**src/rtl/io_pkg.sv**
```systemverilog
// Shared definitions for the switch-input controller: default widths and FSM state encodings.
package io_pkg;

  localparam int SW_W_DEF   = 16;
  localparam int DATA_W_DEF = 32;

  typedef enum logic [1:0] {
    IDLE = 2'd0,
    WAIT = 2'd1,
    DONE = 2'd2
  } state_t;

endpackage

```
**src/rtl/edge_fall.sv**
```systemverilog
// Falling-edge detector: pulse is high for the cycle in which "in" drops from 1 to 0.
module edge_fall (
  input  logic clk,
  input  logic rst,
  input  logic in,
  output logic pulse
);

  logic in_q;

  // Resets high so a level that is already low after reset never counts as an edge.
  always_ff @(posedge clk) begin
    if (rst) in_q <= 1'b1;
    else     in_q <= in;
  end

  assign pulse = in_q & ~in;

endmodule

```
**src/rtl/input_ctrl.sv**
```systemverilog
// CPU input-instruction controller: stalls the CPU until a button press captures the switch bank.
//
// state | meaning
// IDLE  | no input instruction pending; button presses ignored
// WAIT  | input instruction pending, CPU stalled, waiting for a press
// DONE  | one-cycle capture acknowledge, data valid, stall released
module input_ctrl
  import io_pkg::*;
#(
  parameter int SW_W     = SW_W_DEF,
  parameter int DATA_W   = DATA_W_DEF,
  parameter int SIGN_EXT = 0
) (
  input  logic              clk,
  input  logic              rst,
  input  logic              btn_n,
  input  logic              req,
  input  logic [SW_W-1:0]   sw,
  output logic [DATA_W-1:0] data,
  output logic              ready,
  output logic              stall,
  output logic              waiting,
  output logic [7:0]        count
);

  state_t            state;
  logic              press;
  logic [DATA_W-1:0] sw_ext;

  edge_fall u_edge_fall (
    .clk   (clk),
    .rst   (rst),
    .in    (btn_n),
    .pulse (press)
  );

  always_comb begin
    sw_ext           = '0;
    sw_ext[SW_W-1:0] = sw;
    if (SIGN_EXT != 0) begin
      for (int i = SW_W; i < DATA_W; i++) sw_ext[i] = sw[SW_W-1];
    end
  end

  // Cancel (req low) takes priority over a coincident press in WAIT.
  always_ff @(posedge clk) begin
    if (rst) begin
      state   <= IDLE;
      data    <= '0;
      count   <= '0;
      ready   <= 1'b0;
      waiting <= 1'b0;
    end else begin
      ready <= 1'b0;
      case (state)
        IDLE: begin
          if (req) begin
            state   <= WAIT;
            waiting <= 1'b1;
          end
        end
        WAIT: begin
          if (!req) begin
            state   <= IDLE;
            waiting <= 1'b0;
          end else if (press) begin
            state   <= DONE;
            waiting <= 1'b0;
            ready   <= 1'b1;
            data    <= sw_ext;
            count   <= count + 8'd1;
          end
        end
        DONE: begin
          state   <= IDLE;
          waiting <= 1'b0;
        end
        default: begin
          state   <= IDLE;
          waiting <= 1'b0;
        end
      endcase
    end
  end

  assign stall = req && (state != DONE);

endmodule

```
**config.mk**
```make
export PLATFORM = asap7
export DESIGN_NAME = input_ctrl
export DESIGN_NICKNAME = d
export VERILOG_FILES = /design/src/rtl/io_pkg.sv /design/src/rtl/edge_fall.sv /design/src/rtl/input_ctrl.sv
export SDC_FILE = /design/constraint.sdc
export NUM_CORES = 1
export LEC_CHECK = 0
export ABC_AREA = 0
export BUFFER_PORTS_ARGS = -buffer_cell BUFx2_ASAP7_75t_R
export CAP_MARGIN = 20
export CORE_MARGIN = 0.5
export CORE_UTILIZATION = 43
export CORNER = TC
export DETAILED_ROUTE_END_ITERATION = 10
export GPL_ROUTABILITY_DRIVEN = 0
export PLACE_DENSITY_LB_ADDON = 0.1
export RECOVER_POWER = 25
export SLEW_MARGIN = 20
export SYNTH_ARGS = -nofsm -noshare
export SYNTH_HDL_FRONTEND = slang
export SYNTH_SLANG_ARGS = --single-unit
```
**constraint.sdc**
```tcl
# times in ps, capacitances in fF
create_clock -name clk -period 290 [get_ports clk]
set_input_delay 72.5 -clock clk [delete_from_list [all_inputs] [get_ports clk]]
set_output_delay 72.5 -clock clk [all_outputs]
set_load 0.5 [all_outputs]
```
==> results of run 1 <==
==> state kept, by name (all words and copies together) (netlist names) <==
register and flops:
ready 1, u_edge_fall.in_q 1, count 8, data 16, state 2
==> worst max-delay path by stage <==
stage	from	end	slack, ps	depth (start not counted)
after floorplan	btn_n	data[0]	51	6
after global placement	btn_n	count[0]	35	6
after detailed placement	btn_n	data[14]	31	6
after CTS	state[0]	stall	47	3
after global routing	state[0]	data[8]	22	5
final	state[0]	data[8]	34	5
==> layer usage <==
metal | track usage [%] | vias to the layer above | share of wire [%]
M1 | - | 504 | -
M2 | 15.26 | 591 | 40
M3 | 12.14 | 78 | 43
M4 | 2.804 | 36 | 8.2
M5 | 4.118 | 0 | 8.6
M6 | 0 | 0 | 0
M7 | 0 | - | 0
==> final cells by class <==
class                      instances  area, um^2
fill                             252       18.27
timing repair buffer              48       3.514
multi-input combinational         64       6.517
tap                               46       1.341
sequential                        28       8.165
clock buffer                       3      0.2187
inverter                          27       1.181
tie                               16      0.6998
==> placed cells by master (no fill, tap or decap), types with 2 or more instances in the layout <==
| cell | count |
|---|---|
| INVx1 | 27 |
| AND2x2 | 2 |
| AND3x1 | 4 |
| OR3x1 | 6 |
| XNOR2x2 | 2 |
| NAND2x1 | 19 |
| DFFHQNx1 | 28 |
| BUFx2 | 50 |
| OA211x2 | 17 |
| NOR2x1 | 2 |
| TIELOx1 | 16 |
| OAI21x1 | 3 |
| OR2x2 | 2 |
==> synthesized netlist by cell type (2+ instances only) <==
| cell type | count |
|---|---|
| OR3x1 | 5 |
| NAND2x1 | 19 |
| AND3x1 | 4 |
| OA211x2 | 17 |
| INVx1 | 27 |
| OAI21x1 | 3 |
| XNOR2x2 | 2 |
| BUFx12f | 3 |
| NOR2x1 | 2 |
| OR2x2 | 2 |
| BUFx2 | 18 |
| DFFHQNx1 | 28 |
| AND2x2 | 2 |
==> logic make-up after synthesis <==
family | Yosys count | share of synthesized area, %
AOI/OAI and AO/OA | 21 | 13.40
xor gates and xnor gates | 2 | 1.766
buffers and inverters | 49 | 18.86
DFF | 28 | 44.94
other | 1 | 0.2408
and+or+nand+nor | 41 | 20.79
==> per-stage QoR <==
step	setup slack [ps]	area (um^2)	power, mW
after floorplan	50.85	18.82	0.1389
after global placement	34.58	21.51	0.1422
after detailed placement	31.32	21.51	0.1424
after CTS	46.56	21.72	0.1807
after global routing	22.10	21.64	0.1849
final	34.27	21.64	0.1787
==> worst register-to-register path, stage by stage, from the launching register on <==
cell,delay [ps]
DFFHQNx1,61
OR3x1,45
OR2x2,31
BUFx2,49
NAND2x1,28
OA211x2,29
==> where the power goes <==
| group | switching [mW] | internal (mW) | leakage, nW |
|---|---|---|---|
| registers | 0.00188 | 0.117 | 6.17 |
| clock network | 0.0308 | 0.0109 | 0.205 |
| logic | 0.00812 | 0.0103 | 13.2 |
| total | 0.0408 | 0.138 | 19.6 |
==> results.sh, run 1 <==
export IMPL_async_flop_share_pct=0
export IMPL_track_usage_pct=6.918
export IMPL_wire_per_inst_um=1.259
export IMPL_status="complete, no violations"
export IMPL_grt_max_degree=26
export IMPL_crit_path_max_incr_delay_ps=61
export IMPL_cp_slowest_cell="DFFHQNx1"
export IMPL_path_cells="OR3x1 > OR2x2 > BUFx2 > NAND2x1 > OA211x2"
export IMPL_worstReg2RegEnd="data[8]"
export IMPL_initial_core_util_pct=45.53
export IMPL_hold_viol_final=0
export IMPL_syn_inst=142
export IMPL_hold_depth=2
export IMPL_synth_area_leader_cell="DFFHQNx1"
export IMPL_clkTransAtPathRegs_ps=42
export IMPL_maxCapViolations=0
export IMPL_h_tree_depth=1
export IMPL_yosysWarnings=1
export IMPL_netlist_area_um2=18.17
export IMPL_cts_made_buffers=3
export IMPL_finalWirelength_um=292
export IMPL_finalCritPeriodShare_pct=88.18
export IMPL_clock_path_buffers=2
export IMPL_yosys_cell_types_count=23
export IMPL_rsz0062_at_grt="false"
export IMPL_slew_viol_final=0
export IMPL_critPathLaunchType="flip-flop"
export IMPL_critPathArrivalTime_ps=294
export IMPL_ant_nets=0
export IMPL_skew_ps=4.605
export IMPL_drtIter0Drc=40
export IMPL_min_to="state[1]"
export IMPL_min_period_ps=255.7
export IMPL_diodes=0
export IMPL_die_x_um=7.499
export IMPL_cts_sinks=28
export IMPL_synth_top_area_share_pct=44.94
export IMPL_fmax_ghz=3.910
export IMPL_die_h_um=7.499
export IMPL_io_buffers=46
export IMPL_vias_per_cell=5.211
export IMPL_synth_ff_type="DFFHQNx1"
export IMPL_syn_area_per_cell_um2=0.1279
export IMPL_post_cts_setup_buffers=0
export IMPL_routed_wl_m3_um=125
export IMPL_powerDensity_nw_per_um2=8257
export IMPL_ctsResizeCount=0
export IMPL_synthTopCellsByArea="DFFHQNx1 45%, OA211x2 11%, NAND2x1 9.1%"
export IMPL_clkLatencyLatePin_ps=50
export IMPL_grt_pass1_wl_um=509
export IMPL_critical_path_top_delay_family="simple AND/OR/NAND/NOR gates"
export IMPL_rows=23
export IMPL_route_detailed_drc=0
export IMPL_overflow=0
export IMPL_core_um2=39.91
export IMPL_ir_worst_vdd_mv=2.626
export IMPL_worst_r2r_setup_slack_ps=34
export IMPL_setup_viol=0
export IMPL_holdBufCountCts=0
export IMPL_holdWs_ps=32.25
export IMPL_yosysSeqAreaShare_pct=44.94
export IMPL_cp_data_required_time_ps=328
export IMPL_critPathCaptureType="flip-flop"
export IMPL_dp_cells=229
export IMPL_maxSlewHeadroom_pct=55.22
export IMPL_setup_tns_ps=0
export IMPL_r2r_start="state[0]"
export IMPL_dr_pass1_iters=2
export IMPL_tightest_slew_ps=143.3
export IMPL_drive_gt1_share_pct=42.47
export IMPL_min_from="rst"
export IMPL_utilization_pct=54.22
export IMPL_timing_worst_setup_path_type="reg -> reg"
export IMPL_wl_m4_um=24
export IMPL_die_area_um2=56.24
export IMPL_crit_fanout=22
export IMPL_drt_m2_wl_um=117
export IMPL_ys_seq_elements=28
export IMPL_num_io_pins=63
export IMPL_hold_path_class="in -> reg"
export IMPL_vias=1209
export IMPL_layout_nets=208
export IMPL_clockRootBuffer="BUFx2"
export IMPL_finalNonFillerCells=232
export IMPL_crit_buf_inv=1
export IMPL_r2r_cells=5
export IMPL_cts_tree="built"
export IMPL_grt_pass1_vias=1242
export IMPL_dp_hpwl_um=229.2
export IMPL_syn2layout_area_growth_pct=19.10
export IMPL_power_static_leakage_nw=19.56
(Power assumes the default switching activity.)
==> run 2: changes to the inputs <==
- SYNTH_HIERARCHICAL: unset -> 1
- SYNTH_MINIMUM_KEEP_SIZE: unset -> 0
==> run 2 against run 1 <==
Effect of this change: total power up 3.2%; flip-flop and latch count unchanged; register-to-register slack better by 5 ps; clock power grew 13%; fmax is 2.5% lower; synthesized cell count grew 1.4%; critical path depth fell by 2; clock-buffer cell count unchanged; wire length rose by 1.4%; core utilization rose by 1.1 points; final cell count increased by 1.3%; critical path type is now reg -> out; highest routed layer unchanged.
==> results.sh, run 2 <==
export IMPL_status="complete, no violations"
export IMPL_cp_slowest_cell="DFFHQNx1"
export IMPL_powerDensity_nw_per_um2=8344
export IMPL_dp_cells=231
export IMPL_synth_ff_type="DFFHQNx1"
export IMPL_initial_core_util_pct=45.34
export IMPL_synthTopCellsByArea="DFFHQNx1 45%, OA211x2 12%, NAND2x1 8.7%"
export IMPL_ys_seq_elements=28
export IMPL_cts_sinks=28
export IMPL_critPathCaptureType="output pin"
export IMPL_worstReg2RegEnd="data[9]"
export IMPL_grt_pass1_vias=1256
export IMPL_maxSlewHeadroom_pct=57.02
export IMPL_fillerInstances=232
export IMPL_setup_viol=0
export IMPL_grt_use_m2_pct=15.50
export IMPL_diodes=0
export IMPL_die_h_um=7.486
export IMPL_io_buffers=46
export IMPL_clock_path_buffers=2
export IMPL_worstSetupStartpoint="state[0]"
export IMPL_grt_pass1_wl_um=505
export IMPL_setup_tns_ps=0
export IMPL_wire_per_inst_um=1.260
export IMPL_critPathArrivalTime_ps=190
export IMPL_core_um2=39.91
export IMPL_holdBufCountCts=0
export IMPL_min_period_ps=262.2
export IMPL_drtIter0Drc=13
export IMPL_clockRootBuffer="BUFx2"
export IMPL_cp_data_required_time_ps=218
export IMPL_async_flop_share_pct=0
export IMPL_die_area_um2=56.04
export IMPL_synth_top_area_share_pct=45.12
export IMPL_netlist_area_um2=18.09
export IMPL_fin_ws_ps=27.78
export IMPL_post_cts_setup_buffers=0
export IMPL_hold_viol_final=0
export IMPL_placed_area_um2=21.93
export IMPL_syn_inst=144
export IMPL_cts_made_buffers=3
export IMPL_path_cells="INVx1 > OA21x2 > BUFx2"
export IMPL_skew_ps=5.369
export IMPL_hold_path_class="in -> reg"
export IMPL_use_m4_pct=2.731
export IMPL_yosysWarnings=33
export IMPL_num_io_pins=63
export IMPL_cp_endpoint="stall"
export IMPL_tightest_slew_ps=137.5
export IMPL_pwr_share_clk_pct=25.6
export IMPL_timing_worst_setup_path_type="reg -> out"
export IMPL_mostFrequentLayoutCell="BUFx2"
export IMPL_m3_usage_pct=12.02
export IMPL_holdWs_ps=31.83
export IMPL_h_tree_depth=1
export IMPL_crit_path_max_incr_delay_ps=71
export IMPL_clkLatencyLatePin_ps=52
export IMPL_track_usage_pct=6.784
export IMPL_layout_common_cells="50 x BUFx2, 28 x INVx1, 28 x DFFHQNx1"
export IMPL_critical_path_top_delay_family="flip-flops"
export IMPL_power_static_leakage_nw=20.33
export IMPL_switching_share_pct=24.49
export IMPL_finalNonFillerCells=235
export IMPL_r2r_start="u_edge_fall/in_q"
export IMPL_largest_reg_flops=16
export IMPL_vias=1209
export IMPL_yosys_cell_types_count=23
export IMPL_ir_worst_vdd_mv=2.780
export IMPL_top_usage_layer="M2"
export IMPL_maxCapViolations=0
export IMPL_grt_max_degree=25
export IMPL_finalCritPeriodShare_pct=90.42
export IMPL_crit_fanout=4
export IMPL_die_x_um=7.486
export IMPL_reg_largest_list="data x16, count x8, state x2"
export IMPL_fin_area_um2=22.09
export IMPL_crit_buf_inv=2
export IMPL_path_depth=3
export IMPL_rows=23
export IMPL_fmax_ghz=3.814
export IMPL_syn2layout_area_growth_pct=22.08
export IMPL_route_detailed_drc=0
export IMPL_critPathLaunchType="flip-flop"
export IMPL_p_sw_mw=0.04513
export IMPL_dr_pass1_iters=2
export IMPL_finalWirelength_um=296
export IMPL_combPwrFrac_pct=10.0
export IMPL_rsz0062_at_grt="false"
export IMPL_synth_area_leader_cell="DFFHQNx1"
export IMPL_pre_cts_slack_ps=26.29
export IMPL_dp_hpwl_um=226.5
export IMPL_overflow=0
export IMPL_clkTransAtPathRegs_ps=49
export IMPL_layout_nets=210
export IMPL_syn_area_per_cell_um2=0.1257
export IMPL_slew_viol_final=0
export IMPL_worst_r2r_setup_slack_ps=40
export IMPL_synth_common_cells="28 x DFFHQNx1, 28 x INVx1, 18 x BUFx2, 18 x NAND2x1, 18 x OA211x2"
export IMPL_cts_tree="built"
export IMPL_ant_nets=0
export IMPL_power_frac_seq_pct=64.4
export IMPL_r2r_cells=6
export IMPL_vias_per_cell=5.145
export IMPL_ctsResizeCount=0
export IMPL_p_int_mw=0.1392
export IMPL_yosysSeqAreaShare_pct=45.12
export IMPL_regMostFlops="data"
export IMPL_drive_gt1_share_pct=42.33
-- run 2: power groups by stage --
stage               sequential (mW)  combinational (mW)  clock, mW
floorplan                     0.124              0.0144          0
global placement              0.124              0.0186          0
detailed placement            0.124              0.0188          0
CTS                           0.119              0.0189     0.0479
global route                  0.119              0.0197     0.0504
finish                        0.119              0.0185     0.0472
-- run 2: kinds of logic (layout without fill, tap and decap cells) --
logic type / count (synthesis) / count (layout) / share of synthesized area (%)
AO/OA/AOI/OAI: 25 / 25 / 16.36
XOR/XNOR: 2 / 2 / 1.853
buffers and inverters: 51 / 81 / 17.57
flip-flops: 28 / 28 / 45.12
other: 1 / 16 / 0.2417
AND/OR/NAND/NOR: 37 / 37 / 18.86
-- run 2: layout make-up --
type / count / area [um^2] / share of cell area, %
Multi-Input combinational cell: 64 / 6.648 / 30.10
Clock inverter: 1 / 0.07290 / 0.3300
Tie cell: 16 / 0.6998 / 3.168
Timing Repair Buffer: 49 / 3.718 / 16.83
Inverter: 28 / 1.225 / 5.545
Tap cell: 46 / 1.341 / 6.073
Clock buffer: 3 / 0.2187 / 0.9901
Sequential cell: 28 / 8.165 / 36.96
-- run 2: worst min path at each step --
stage / end / slack [ps] / cells after the start / startpoint
after floorplan: state[0] / 66 / 2 / u_edge_fall/in_q
after global placement: state[0] / 69 / 2 / u_edge_fall/in_q
after detailed placement: count[2] / 70 / 2 / count[2]
after CTS: ready / 32 / 2 / rst
after global routing: ready / 30 / 2 / rst
final: state[0] / 32 / 2 / rst
-- run 2: layer usage --
metal  wire (um)  up-vias
M1             -      510
M2           124      590
M3           125       79
M4            28       30
M5            19        0
M6             0        0
M7             0        -
-- run 2: per-stage QoR --
stage	utilization, %	power (mW)
2_1_floorplan	-	0.1382
3_3_place_gp	54.95	0.1425
3_5_place_dp	54.95	0.1428
4_1_cts	55.68	0.1855
5_1_grt	55.35	0.1890
6_report	55.35	0.1843
-- run 2: worst register-to-register path, stage by stage (launching register included) --
cell,delay [ps]
DFFHQNx1,60
NOR2x1,18
INVx1,15
OR3x1,43
BUFx2,50
NAND2x1,25
OA211x2,29
